### src/rtl/stutter_pkg.sv
// Shared types and constants for the programmable stutter tick generator.
package stutter_pkg;

    typedef enum logic [1:0] {
        IDLE = 2'd0,
        RUN  = 2'd1,
        DONE = 2'd2
    } state_t;

    localparam logic MODE_PERIODIC = 1'b0;
    localparam logic MODE_ONESHOT  = 1'b1;

endpackage

### src/rtl/stutter_cnt_core.sv
// Count register with explicit wrap at the terminal value; clear beats advance.
module stutter_cnt_core
    import stutter_pkg::*;
#(
    parameter int WIDTH = 16
) (
    input  logic             clk,
    input  logic             reset,
    input  logic             clr,
    input  logic             adv,
    input  logic [WIDTH-1:0] term,
    output logic [WIDTH-1:0] count,
    output logic             hit
);

    logic [WIDTH-1:0] count_r;
    logic [WIDTH-1:0] count_nxt_s;

    assign hit   = (count_r == term);
    assign count = count_r;

    // Next count: clear, wrap at terminal, increment, or hold.
    always_comb begin
        count_nxt_s = count_r;
        if (clr) begin
            count_nxt_s = {WIDTH{1'b0}};
        end else if (adv) begin
            if (hit) begin
                count_nxt_s = {WIDTH{1'b0}};
            end else begin
                count_nxt_s = count_r + WIDTH'(1);
            end
        end else begin
            count_nxt_s = count_r;
        end
    end

    // Count register.
    always_ff @(posedge clk or negedge reset) begin
        if (!reset) begin
            count_r <= {WIDTH{1'b0}};
        end else begin
            count_r <= count_nxt_s;
        end
    end

endmodule

### src/rtl/stutter_prog.sv
// Programmable terminal-count tick generator: periodic/one-shot, start/stop,
// runtime term load and carry-in for cascading.
module stutter_prog
    import stutter_pkg::*;
#(
    parameter int               WIDTH    = 16,
    parameter logic [WIDTH-1:0] TERM_RST = {WIDTH{1'b1}}
) (
    input  logic             clk,
    input  logic             reset,
    input  logic             en,
    input  logic             cin,
    input  logic             mode,
    input  logic             start,
    input  logic             stop,
    input  logic             load,
    input  logic [WIDTH-1:0] load_val,
    output logic [WIDTH-1:0] count,
    output logic             cy,
    output logic             busy,
    output logic             done
);

    state_t           state_r;
    state_t           state_nxt_s;
    logic [WIDTH-1:0] term_r;
    logic             adv_s;
    logic             ctrl_s;
    logic             hit_s;
    logic             event_s;

    // Any control pulse clears the count and masks the terminal event.
    assign ctrl_s  = load | stop | start;
    assign adv_s   = (state_r == RUN) & en & cin;
    assign event_s = adv_s & hit_s & ~ctrl_s;
    assign cy      = event_s;
    assign busy    = (state_r == RUN);
    assign done    = (state_r == DONE);

    stutter_cnt_core #(
        .WIDTH (WIDTH)
    ) u_core (
        .clk   (clk),
        .reset (reset),
        .clr   (ctrl_s),
        .adv   (adv_s),
        .term  (term_r),
        .count (count),
        .hit   (hit_s)
    );

    // Next state: stop beats start beats the terminal event.
    always_comb begin
        state_nxt_s = state_r;
        if (stop) begin
            state_nxt_s = IDLE;
        end else if (start) begin
            state_nxt_s = RUN;
        end else begin
            case (state_r)
                IDLE:    state_nxt_s = IDLE;
                RUN:     state_nxt_s = (event_s && (mode == MODE_ONESHOT)) ? DONE : RUN;
                DONE:    state_nxt_s = DONE;
                default: state_nxt_s = IDLE;
            endcase
        end
    end

    // State register.
    always_ff @(posedge clk or negedge reset) begin
        if (!reset) begin
            state_r <= IDLE;
        end else begin
            state_r <= state_nxt_s;
        end
    end

    // Terminal-count register, reloaded only by load.
    always_ff @(posedge clk or negedge reset) begin
        if (!reset) begin
            term_r <= TERM_RST;
        end else if (load) begin
            term_r <= load_val;
        end else begin
            term_r <= term_r;
        end
    end

endmodule

### config.mk
export PLATFORM = asap7
export DESIGN_NAME = stutter_prog
export DESIGN_NICKNAME = d
export VERILOG_FILES = /design/src/rtl/stutter_pkg.sv /design/src/rtl/stutter_cnt_core.sv /design/src/rtl/stutter_prog.sv
export SDC_FILE = /design/constraint.sdc
export NUM_CORES = 1
export LEC_CHECK = 0
export ABC_AREA = 1
export BUFFER_PORTS_ARGS = -buffer_cell BUFx3_ASAP7_75t_R
export CORE_MARGIN = 3
export CORE_UTILIZATION = 60
export CORNER = BC
export DETAILED_ROUTE_END_ITERATION = 10
export PLACE_DENSITY = 0.95
export SYNTH_ARGS = -nofsm -noshare
export SYNTH_HDL_FRONTEND = slang
export SYNTH_SLANG_ARGS = --single-unit
### constraint.sdc
# times in ps, capacitances in fF
create_clock -name clk -period 530 [get_ports clk]
set_input_delay 79.5 -clock clk [delete_from_list [all_inputs] [get_ports clk]]
set_output_delay 79.5 -clock clk [all_outputs]
set_load 5 [all_outputs]
After elaboration in Yosys (flattened, before gate mapping):

Cells that the tools add are included.

* shifts and indexed selects: 0
* eq/ne operators: 3
* bitwise gates (word level): 7
* mux-type cells: 7
* div/mod/pow operators: 0
* magnitude comparators: 0
* $add $sub $neg: 1
* reductions and logical operators: 2
* multipliers: 0

Operators with widths (count)
* two-way mux 16 bit: 3
* adder 16 x 1 -> 16 bit (second input constant): 1
* == test 16 bit: 1
* two-way mux 2 bit: 3
* bitwise AND 1 bit: 4
* one-hot mux 2 bit (2 select lines): 1
* == test 2 x 1 -> 1 bit (second input constant): 1
* == test 2 bit (second input constant): 1
* OR 1 bit: 2
* nonzero test 2 bit: 1
* logical AND 1 bit: 1
* inverter 1 bit: 1

* output and inout port bits: 19
* memory bits (read-only): 0
* latch bits: 0
* bits in writable memories: 0
* register bits: 34
* memories kept: 0

Logic depth before layout (Yosys ltp):

Gate-level depths: netlist of run 1.

* depth after elaboration: 10
* mapped depth: 10
* gate-level depth less buffers: 9

Modules after synthesis:

Synthesis of run 1 repeated with hierarchy kept, for this count alone.

* cell total of the unflattened synthesis: 242
* area total of the unflattened synthesis: 33.199 µm²

Modules (own cells, without submodules)
* stutter_cnt_core: seq. area each 6.065 µm², cells an instance 150, area each 20.558 µm², times used 1
* stutter_prog: seq. area each 6.823 µm², cells an instance 92, area each 12.641 µm², times used 1

Least setup slack after synthesis of run 1:

No wires, ideal clock.

* path kind: input-to-output
* start point: input load
* end point: output cy
* buffers on the path: 1
* setup slack: 285.7 ps
* cell stages on the path: 6
* arrival: 164.8 ps
* path through: BUFx2 NOR2x2 INVx1 NOR2x1 NAND3x1 INVx2

* longest elaborated chain between the ends: 4

RTL lines
* from (decl): RTL line stutter_prog.sv:16 `input logic load,`
* OR 1 bit (2 in series): RTL line stutter_prog.sv:33 `assign ctrl_s = load | stop | start;`
* inverter 1 bit: RTL line stutter_prog.sv:35 `assign event_s = adv_s & hit_s & ~ctrl_s;`
* bitwise AND 1 bit: RTL line stutter_prog.sv:35
* to (decl): RTL line stutter_prog.sv:19 `output logic cy,`

No other way between the ends.

Worst setup path in the final report of run 1:

* start point: register u_core.count_r[11] (netlist: u_core.count[11])
* end point: output cy

* longest elaborated chain between the ends: 3

RTL lines
* from (decl): RTL line stutter_cnt_core.sv:16 `logic [WIDTH-1:0] count_r;`
* from (signal assigned): RTL line stutter_cnt_core.sv:41 `count_r <= {WIDTH{1'b0}};`
* from (signal assigned): RTL line stutter_cnt_core.sv:43 `count_r <= count_nxt_s;`
* == test 16 bit: RTL line stutter_cnt_core.sv:19 `assign hit = (count_r == term);`
* bitwise AND 1 bit (2 in series): RTL line stutter_prog.sv:35

No other way between the ends.

==> results of run 1 <==
[cell families after synthesis]
| kind of cell | synth area share |
|---|---|
| DFF | 0.361 |
| other | 0.00123 |
| xor gates and xnor gates | 0.140 |
| buffers and inverters | 0.0719 |
| AOI/OAI and AO/OA | 0.0752 |
| and+or+nand+nor | 0.350 |
[stage by stage]
step | hold WS [ps] | area (sq um) | utilization | instances | power (mW)
3_5_place_dp | 56.2 | 41.4 | 0.740 | 367 | 0.125
4_1_cts | 41.5 | 42.3 | 0.756 | 375 | 0.195
2_1_floorplan | 53.5 | 37.1 | - | 279 | 0.116
6_report | 42.2 | 42.3 | 0.756 | 375 | 0.195
3_3_place_gp | 55.9 | 41.4 | 0.740 | 367 | 0.124
5_1_grt | 40.2 | 42.3 | 0.756 | 375 | 0.200
[cell type report]
type                    instances  area [sq um]  share of cell area
tie cells                      34          1.49              0.0352
clock buffers                   8         0.889              0.0210
repair buffers                 42          3.67              0.0869
multi-input cells             169          20.2               0.477
well taps                      54          1.57              0.0373
flip-flops and latches         34          12.9               0.305
inverters                      34          1.57              0.0373
[metal layers]
layer / up-vias / global-route usage
M1: 838 / -
M2: 1150 / 0.0832
M3: 112 / 0.0897
M4: 24 / 0.0235
M5: 0 / 0.0192
M6: 0 / 0
M7: - / 0
[cell usage after synthesis (all sizes together)]
cell type  count  area [sq um]
DFFASRHQN     34          12.9
NOR2          48          4.61
NAND2         36          3.38
TIEHI          1        0.0437
OAI21          4         0.467
AND3          13          2.30
XNOR2         16          2.76
INV           34          1.57
NAND3          6          1.22
XOR2          14          2.25
AND2           7         0.729
AO21          19          1.66
BUF            8         0.991
OR2            1        0.0875
AOI21          3         0.350
NOR3           1         0.160
AOI221         1         0.204
[registers in the layout, indices dropped and copies added, names as in the netlist]
| name | flops |
|---|---|
| state_r | 2 |
| term_r | 16 |
| u_core.count | 16 |
[worst max-delay path, cell delays in order, from the launching register on]
cell	delay, ps
DFFASRHQNx1	66
XOR2x2	36
NOR2x1	9
NAND2x1	11
NOR2x1	12
NAND3x1	17
INVx2	8
BUFx3	17
[cell usage in the layout (no fill, tap or decap), types with 4 or more instances in the layout]
cell         Yosys  routed
INVx1           29      29
BUFx3            0      42
NOR2x2           7       7
AND2x2           5       5
AND3x4          10      10
NAND3x1          4       4
INVx2            4       4
DFFASRHQNx1     34      34
NOR2x1          41      41
BUFx2            4       5
NAND2x1         32      32
TIEHIx1          1      34
XOR2x2          14      14
NAND2x2          4       4
OAI21x1          4       4
AO21x1          19      19
XNOR2x1         13      13
[worst paths after layout]
| check | endpoint | cells after the start |
|---|---|---|
| setup / recovery | cy | 7 |
| hold / removal | state_r[0] | 2 |
| setup reg to reg | u_core.count[13] | 8 |
| hold reg to reg | term_r[5] | 2 |
| max in group asynchronous | term_r[7] | 1 |
| min in group asynchronous | u_core.count[10] | 1 |
[power groups by stage]
stage | Clock, mW | Sequential, mW | Combinational, mW
floorplan | 0 | 0.0779 | 0.0377
global placement | 0 | 0.0784 | 0.0456
detailed placement | 0 | 0.0786 | 0.0464
CTS | 0.0714 | 0.0766 | 0.0466
global route | 0.0746 | 0.0770 | 0.0487
finish | 0.0713 | 0.0766 | 0.0467
==> flow_summary.yaml, run 1 <==
pwr:
  peakVddDrop_mv: 0.962
  clkPwrFrac: 0.367
  p_switching_uw: 63.8
  p_per_area_nw_per_um2: 4600
  power_frac_comb: 0.240
  seq_power_share: 0.394
  switching_share: 0.328
  p_int_uw: 131
  power.leakage_nw: 22.5
logic_synthesis:
  yosys_warnings: 1
  ys_ff_latch: 34
  syn_inst: 246
  avgSynthCellArea_sq_um: 0.145
  ys_types: 27
  yosysSeqAreaShare: 0.361
  netlist_area_sq_um: 35.7
detailed_routing:
  vias: 2124
  drt-m2-wl_um: 219
  via_per_inst: 5.66
  top_layer: "M5"
  m4WireLength_um: 84
  drc: 0
  routedWlPerCell_um: 1.80
  initialDrtViolationCount: 65
  postRouteWirelength_um: 674
  dr.pass1.iters: 4
  route.m3.wl_um: 335
  antenna_left: 0
cts:
  cts_sinks: 34
  clk_pin_slew_worst_paths_ps: 23
  cts_resized: 0
  cts_tree: "done"
  cts_hold_buffers: 0
  ctsHtreeMaxLevel: 2
  cts_root_buffer: "BUFx2"
  clock_latency_ps: 39
  cts_made_buffers: 5
  clock_path_buffers: 2
  cts_setup_buffers: 0
timing:
  hold_viol_final: 0
  worst_pin_slew_ps: 98.0
  setup_tns_ps: 0
  fmax_mhz: 3350
  final_max_slew_viol_count: 0
  slew_headroom: 0.694
  skew_ps: 3.22
  setup_ws_ps: 232
  period_share: 0.563
  setup_viol: 0
  rsz0062_at_grt: "no"
  fin_crit_ps: 298
place:
  routabilityCongestion: 0.499
  place_hpwl_um: 547
  pre_cts_ws_ps: 237
  portBuffers: 42
run:
  cap_violations: 0
die:
  initial_core_util: 0.638
  die_area_sq_um: 188
  die_h_um: 13.7
  dieWidth_um: 13.7
  rows: 27
  coreArea_sq_um: 55.9
  io_pins: 43
worst_hold_path:
  min-delay-start: "stop"
  hp-class: "primary input to flip-flop"
cells_and_area:
  drive_gt1_frac: 0.321
  nets: 344
  antenna_cells: 0
  fillers: 255
  area_growth_pct: 18.5
worst_setup_path:
  path_class: "flip-flop to output port"
  worstSetupStartpointType: "flip-flop"
  crit_arrival_ps: 219
  reg2reg_from: "u_core.count[11]"
  cp-startpoint: "u_core.count[11]"
  regToRegSetupSlack_ps: 311
  worst_setup_path_end_kind: "output port"
  worstPathRequired_ps: 451
  worstPathMaxFanout: 6
grt:
  grt-ovfl-total: 0
  grt_use_total: 0.0443
  grt_pass1_vias: 2129
  grt_max_degree: 35
  grt_pass1_wl_mm: 1.07
outcome:
  status: "completed"
No activity file was read; power rests on OpenSTA's default activity.
==> run 2: changes to the inputs <==
- ABC_AREA: 1 -> 0
- CORE_UTILIZATION: 60 -> 50
- PLACE_DENSITY: 0.95 -> 0.88
- clock period: 530 -> 255 ps (I/O delays scaled with it)
==> run 2 against run 1 <==
Against the previous run: via count down 1.5%; non-clock buffer count rose by 19; clock-buffer cell count stayed put; setup slack worse by 240 ps; worst hold slack worse by 35 ps; die area down 2.6%; synthesized cell count fell by 24%; clock power is 100% higher; global-route usage up 0.055 points; the flow now finishes with violations (negative setup slack); combinational power rose by 45%; routed wire length down 0.30%; clock skew is 0.47 ps lower.
==> flow_summary.yaml, run 2 <==
timing:
  holdWs_ps: 6.96
  setup_viol: 1
  worst_pin_slew_ps: 103
  rsz0062_at_grt: "yes"
  hold_viol_final: 0
  fmax_mhz: 3840
  period_share: 1.02
  skew_ps: 2.75
  fin_crit_ps: 260
  final_max_slew_viol_count: 0
  slew_headroom: 0.678
  setup_ws_ps: -5.27
detailed_routing:
  initialDrtViolationCount: 80
  dr.pass1.iters: 2
  postRouteWirelength_um: 672
  via_per_inst: 6.27
  antenna_left: 0
  vias: 2093
  drc: 0
  routedWlPerCell_um: 2.01
grt:
  grt_pass1_wl_mm: 1.03
  grt_max_degree: 35
  grt_use_total: 0.0449
  grt_pass1_vias: 1983
  grt-ovfl-total: 0
die:
  die_h_um: 13.5
  coreArea_sq_um: 52.3
  io_pins: 43
  initial_core_util: 0.542
  rows: 26
  die_area_sq_um: 183
  dieWidth_um: 13.5
cells_and_area:
  layout_commonest_cell: "BUFx3"
  fillers: 260
  fin_util: 0.705
  drive_gt1_frac: 0.397
  antenna_cells: 0
  area_growth_pct: 30.1
  regArea_sq_um: 12.9
  multi_input_area_sq_um: 13.8
  nets: 305
  most-common-layout-cells: "61 x BUFx3, 34 x DFFASRHQNx1, 34 x TIEHIx1"
cts:
  clk_pin_slew_worst_paths_ps: 23
  cts_sinks: 34
  clock_path_buffers: 2
  cts_resized: 0
  ctsHtreeMaxLevel: 2
  cts_made_buffers: 5
  cts_tree: "done"
  clock_latency_ps: 38
  cts_root_buffer: "BUFx2"
worst_hold_path:
  hp-class: "primary input to asynchronous set/reset pin"
outcome:
  status: "finished, violations left"
  violations: "negative setup slack"
logic_synthesis:
  ys_ff_latch: 34
  yosysTopAreaCellShare: 0.455
  ys_types: 26
  synth_top_flop_cell: "DFFASRHQNx1"
  netlist_area_sq_um: 28.3
  ys_top_cells_by_count: "34 x DFFASRHQNx1, 21 x INVx1, 18 x NOR2x1, 16 x AO21x1, 15 x XOR2x2"
  async_flop_share: 1.00
  synth_area_leaders: "DFFASRHQNx1 45%, XOR2x2 8.5%, NOR2x1 5.6%"
  yosysSeqAreaShare: 0.455
  syn_inst: 186
  yosysTopAreaCell: "DFFASRHQNx1"
  avgSynthCellArea_sq_um: 0.152
  yosys_warnings: 1
  yosysMostFrequentCell: "DFFASRHQNx1"
worst_setup_path:
  path_class: "flip-flop to output port"
  crit_arrival_ps: 222
  cp_cell_sequence: "XOR2x2, OR4x1, OR5x1, OR3x1, NOR2x1, BUFx3"
  worstSetupStartpointType: "flip-flop"
  worst_setup_path_end_kind: "output port"
  slowest_delay_ps: 50
  worstPathRequired_ps: 217
  worstPathMaxFanout: 2
  cp_slowest_cell: "DFFASRHQNx1"
pwr:
  power.leakage_nw: 19.8
  p_per_area_nw_per_um2: 9900
  peakVddDrop_mv: 2.43
run:
  cap_violations: 0
place:
  portBuffers: 42
  routabilityCongestion: 0.532
  place_hpwl_um: 530
[run 2: logic make-up (layout without fill, tap and decap cells)]
| logic type | count (synthesis) | in the layout | share of synthesized area |
|---|---|---|---|
| xor gates and xnor gates | 19 | 19 | 0.108 |
| and+or+nand+nor | 74 | 74 | 0.254 |
| DFF | 34 | 34 | 0.455 |
| buffers and inverters | 27 | 90 | 0.0556 |
| AOI/OAI and AO/OA | 31 | 31 | 0.126 |
| other | 1 | 34 | 0.00154 |
[run 2: worst paths after layout]
| kind | from | endpoint | slack, ps | depth (start not counted) |
|---|---|---|---|---|
| hold / removal | reset | u_core.count[15] | 7 | 1 |
| hold reg to reg | term_r[5] | term_r[5] | 52 | 2 |
| max in group asynchronous | reset | term_r[7] | 196 | 1 |
| min in group clk | load_val[7] | term_r[7] | 8 | 2 |
| setup reg to reg | u_core.count[2] | u_core.count[15] | 30 | 6 |
| setup / recovery | u_core.count[2] | cy | -5 | 6 |
[run 2: layout make-up]
type | count | share of cell area
Tie cell | 34 | 0.0403
Clock buffer | 8 | 0.0241
Timing Repair Buffer | 61 | 0.145
Tap cell | 52 | 0.0411
Inverter | 21 | 0.0249
Sequential cell | 34 | 0.350
Multi-Input combinational cell | 124 | 0.375
[run 2: routing by layer]
| layer | up-vias | routed length (um) | track usage |
|---|---|---|---|
| M1 | 781 | - | - |
| M2 | 1123 | 212 | 0.0830 |
| M3 | 159 | 305 | 0.0840 |
| M4 | 30 | 104 | 0.0319 |
| M5 | 0 | 50 | 0.0222 |
| M6 | 0 | 0 | 0 |
| M7 | - | 0 | 0 |
[run 2: through the flow]
step	setup TNS [ps]	std cells	setup slack (ps)	power (mW)	area, sq um
detailed placement	0	315	24.9	0.217	35.0
CTS	-3.28	334	-3.28	0.364	36.9
floorplan	0	219	34.4	0.197	29.8
global route	-10.1	334	-10.1	0.374	36.9
finish	-5.27	334	-5.27	0.365	36.9
global placement	0	315	28.4	0.216	35.0
[run 2: worst max-delay path, delay by kind of cell (launching register included)]
family / cells / cell delay, ps
buf+inv: 1 / 17
xor+xnor: 1 / 24
simple gates: 4 / 91
flops: 1 / 50
[run 2: power breakdown]
part	internal (mW)	total [mW]	switching [mW]
clock network	0.0790	0.146	0.0674
logic	0.0375	0.0676	0.0301
registers	0.143	0.151	0.00857
total	0.259	0.365	0.106
[run 2: what timing repair did]
item / 4_1_cts / 5_1_grt
endpoints found under the setup margin: 1 / 1
setup buffers: 11 / 0
gates cloned: 0 / 0
endpoints found under the hold margin: 0 / 0
hold buffers: 0 / 0
pin swaps: 5 / 2
==> run 3: changes to the inputs <==
- CTS_CLUSTER_SIZE: default -> 24
- SYNTH_HIERARCHICAL: default -> 1
- SYNTH_MINIMUM_KEEP_SIZE: default -> 0
==> run 3 against run 2 <==
Against the previous run: the flow still finishes with violations (negative setup slack); final area decreased by 1.0%; combinational power increased by 2%; final cell count increased by 0.30%; worst hold slack got worse by 3.6 ps; routed wire length decreased by 11%; clock skew increased by 1.2 ps; fmax decreased by 3.3%; clock power about the same; critical path type unchanged; largest cell class unchanged; largest power group unchanged.
==> flow_summary.yaml, run 3 <==
outcome:
  status: "finished, violations left"
  violations: "negative setup slack"
die:
  die_area_sq_um: 183
  coreArea_sq_um: 54.7
  rows: 27
  io_pins: 43
  dieWidth_um: 13.5
  initial_core_util: 0.519
  die_h_um: 13.5
logic_synthesis:
  yosysTopAreaCell: "DFFASRHQNx1"
  synth_area_leaders: "DFFASRHQNx1 45%, XNOR2x2 13%, INVx1 5.4%"
  yosysTopAreaCellShare: 0.454
  synthSimpleGateAreaFrac: 0.216
  synth_top_flop_cell: "DFFASRHQNx1"
  async_flop_share: 1.00
  ys_ff_latch: 34
  ys_top_cells_by_count: "35 x INVx1, 34 x DFFASRHQNx1, 23 x XNOR2x2, 16 x AND2x2, 15 x AO21x1"
  synth_compound_area_frac: 0.0959
  yosys_warnings: 33
  synth_comb_area_leader: "simple AND/OR/NAND/NOR gates"
  syn_inst: 191
  synth_adder_area_share: 0
  yosysMostFrequentCell: "INVx1"
  yosysSeqAreaShare: 0.454
  synthXorXnorAreaFrac: 0.148
  netlist_area_sq_um: 28.4
  ys_types: 27
  avgSynthCellArea_sq_um: 0.149
timing:
  period_share: 1.06
  fmax_mhz: 3710
  setup_ws_ps: -14.2
  hold_viol_final: 0
  worst_pin_slew_ps: 95.1
  slew_headroom: 0.703
  rsz0062_at_grt: "yes"
  fin_crit_ps: 269
  final_max_slew_viol_count: 0
  holdWs_ps: 3.32
  setup_viol: 1
  setup_tns_ps: -14.2
  skew_ps: 3.92
cts:
  cts_made_buffers: 5
  cts_sinks: 34
  cts_hold_buffers: 0
  cts_root_buffer: "BUFx2"
  cts_tree: "done"
  clk_pin_slew_worst_paths_ps: 25
  clock_path_buffers: 2
  clock_latency_ps: 39
  ctsHtreeMaxLevel: 2
grt:
  grt_pass1_vias: 1929
  grt_max_degree: 35
  grt_use_total: 0.0411
  grt_pass1_wl_um: 943
  grt-ovfl-total: 0
place:
  place_hpwl_um: 484
  routabilityCongestion: 0.512
  dp.cells: 322
  portBuffers: 42
worst_setup_path:
  cp.depth: 7
  path_delay_family: "simple AND/OR/NAND/NOR gates"
  worstPathMaxFanout: 2
  worstSetupStartpointType: "flip-flop"
  cp-startpoint: "term_r[13]"
  crit_arrival_ps: 231
  cp_cell_sequence: "INVx1, XNOR2x2, OR4x1, OR5x1, NOR2x1, AND4x2, BUFx6f"
  cp_num_buf_inv: 2
  slowest_delay_ps: 43
  worst_setup_path_end_kind: "output port"
  reg2reg_from: "state_r[0]"
  regToRegSetupSlack_ps: 21
  reg2regPathDepth: 7
  worstPathRequired_ps: 217
  cp_slowest_cell: "DFFASRHQNx1"
  path_class: "flip-flop to output port"
cells_and_area:
  area_growth_pct: 28.4
  antenna_cells: 0
  layoutNonFillerInstCount: 335
  layout_commonest_cell: "BUFx3"
  fillers: 286
  nets: 304
  drive_gt1_frac: 0.441
  most-common-layout-cells: "55 x BUFx3, 35 x INVx1, 34 x DFFASRHQNx1, 34 x TIEHIx1, 23 x XNOR2x2"
worst_hold_path:
  min-delay-start: "stop"
  hp-class: "primary input to flip-flop"
  min_path_cells: 2
detailed_routing:
  initialDrtViolationCount: 43
  vias: 1954
  dr.pass1.iters: 3
  drc: 0
  antenna_left: 0
  routedWlPerCell_um: 1.79
  postRouteWirelength_um: 599
  via_per_inst: 5.83
run:
  cap_violations: 0
pwr:
  power.leakage_nw: 20.7
  p_per_area_nw_per_um2: 9830
  peakVddDrop_mv: 2.60
  fin_total_pwr_uw: 359
## run 3: cell count changes after synthesis, sizes merged, moves of 5 or more
cell / previous run / this run
AND2: 6 / 26
AND3: 10 / 5
INV: 21 / 37
NAND2: 10 / 3
NOR2: 18 / 5
OR3: 14 / 7
XNOR2: 3 / 26
XOR2: 16 / 0
## run 3: repair_timing
action                     4_1_cts  5_1_grt
gates resized for setup          2        0
pin swaps                        3        2
setup buffers                    4        1
setup endpoints to repair        1        1
## run 3: kinds of logic (layout without fill, tap and decap cells)
family                    count (synthesis)  in the layout
xor gates and xnor gates                 26             26
buffers and inverters                    43            101
DFF                                      34             34
and+or+nand+nor                          60             60
AOI/OAI and AO/OA                        26             26
other                                     2             34
## run 3: power by group
group | leakage [nW] | internal (mW) | total [mW] | switching (mW)
combinational | 16.4 | 0.0360 | 0.0690 | 0.0330
clock | 0.663 | 0.0729 | 0.144 | 0.0713
sequential | 3.66 | 0.142 | 0.146 | 0.00344
## run 3: layer usage
metal,wire length [um],vias up,part of all wire,track usage
M1,-,741,-,-
M2,180,1059,0.30,0.0733
M3,286,115,0.48,0.0815
M4,65,39,0.11,0.0155
M5,67,0,0.11,0.0315
M6,0,0,0,0
M7,0,-,0,0
## run 3: area by class of cell
class,instances,area [sq um],area share
well taps,54,1.57,0.0431
repair buffers,56,4.96,0.136
multi-input cells,112,13.1,0.358
clock buffers,7,0.773,0.0212
clock inverters,1,0.0875,0.00240
inverters,37,1.65,0.0451
flip-flops and latches,34,12.9,0.353
tie cells,34,1.49,0.0408
## run 3: final timing paths
check,to
max reg2reg,u_core/count[10]
max in group asynchronous,term_r[8]
min in group asynchronous,u_core/count[14]
min,state_r[0]
min reg2reg,term_r[1]
max,cy
## run 3: per-stage QoR
step            util  worst slack, ps  instance area (sq um)
2_1_floorplan      -             32.2                   29.8
3_3_place_gp   0.642             24.3                   35.1
3_5_place_dp   0.642             22.8                   35.1
4_1_cts        0.665            -17.3                   36.4
5_1_grt        0.667            -21.1                   36.5
6_report       0.667            -14.2                   36.5
## run 3: worst reg2reg max path, stage delays in order, from the launching register on
cell	delay (ps)
DFFASRHQNx1	51
INVx2	9
AND4x2	33
NOR2x1	12
OR4x1	46
OR5x1	44
XNOR2x1	12
AND2x4	15
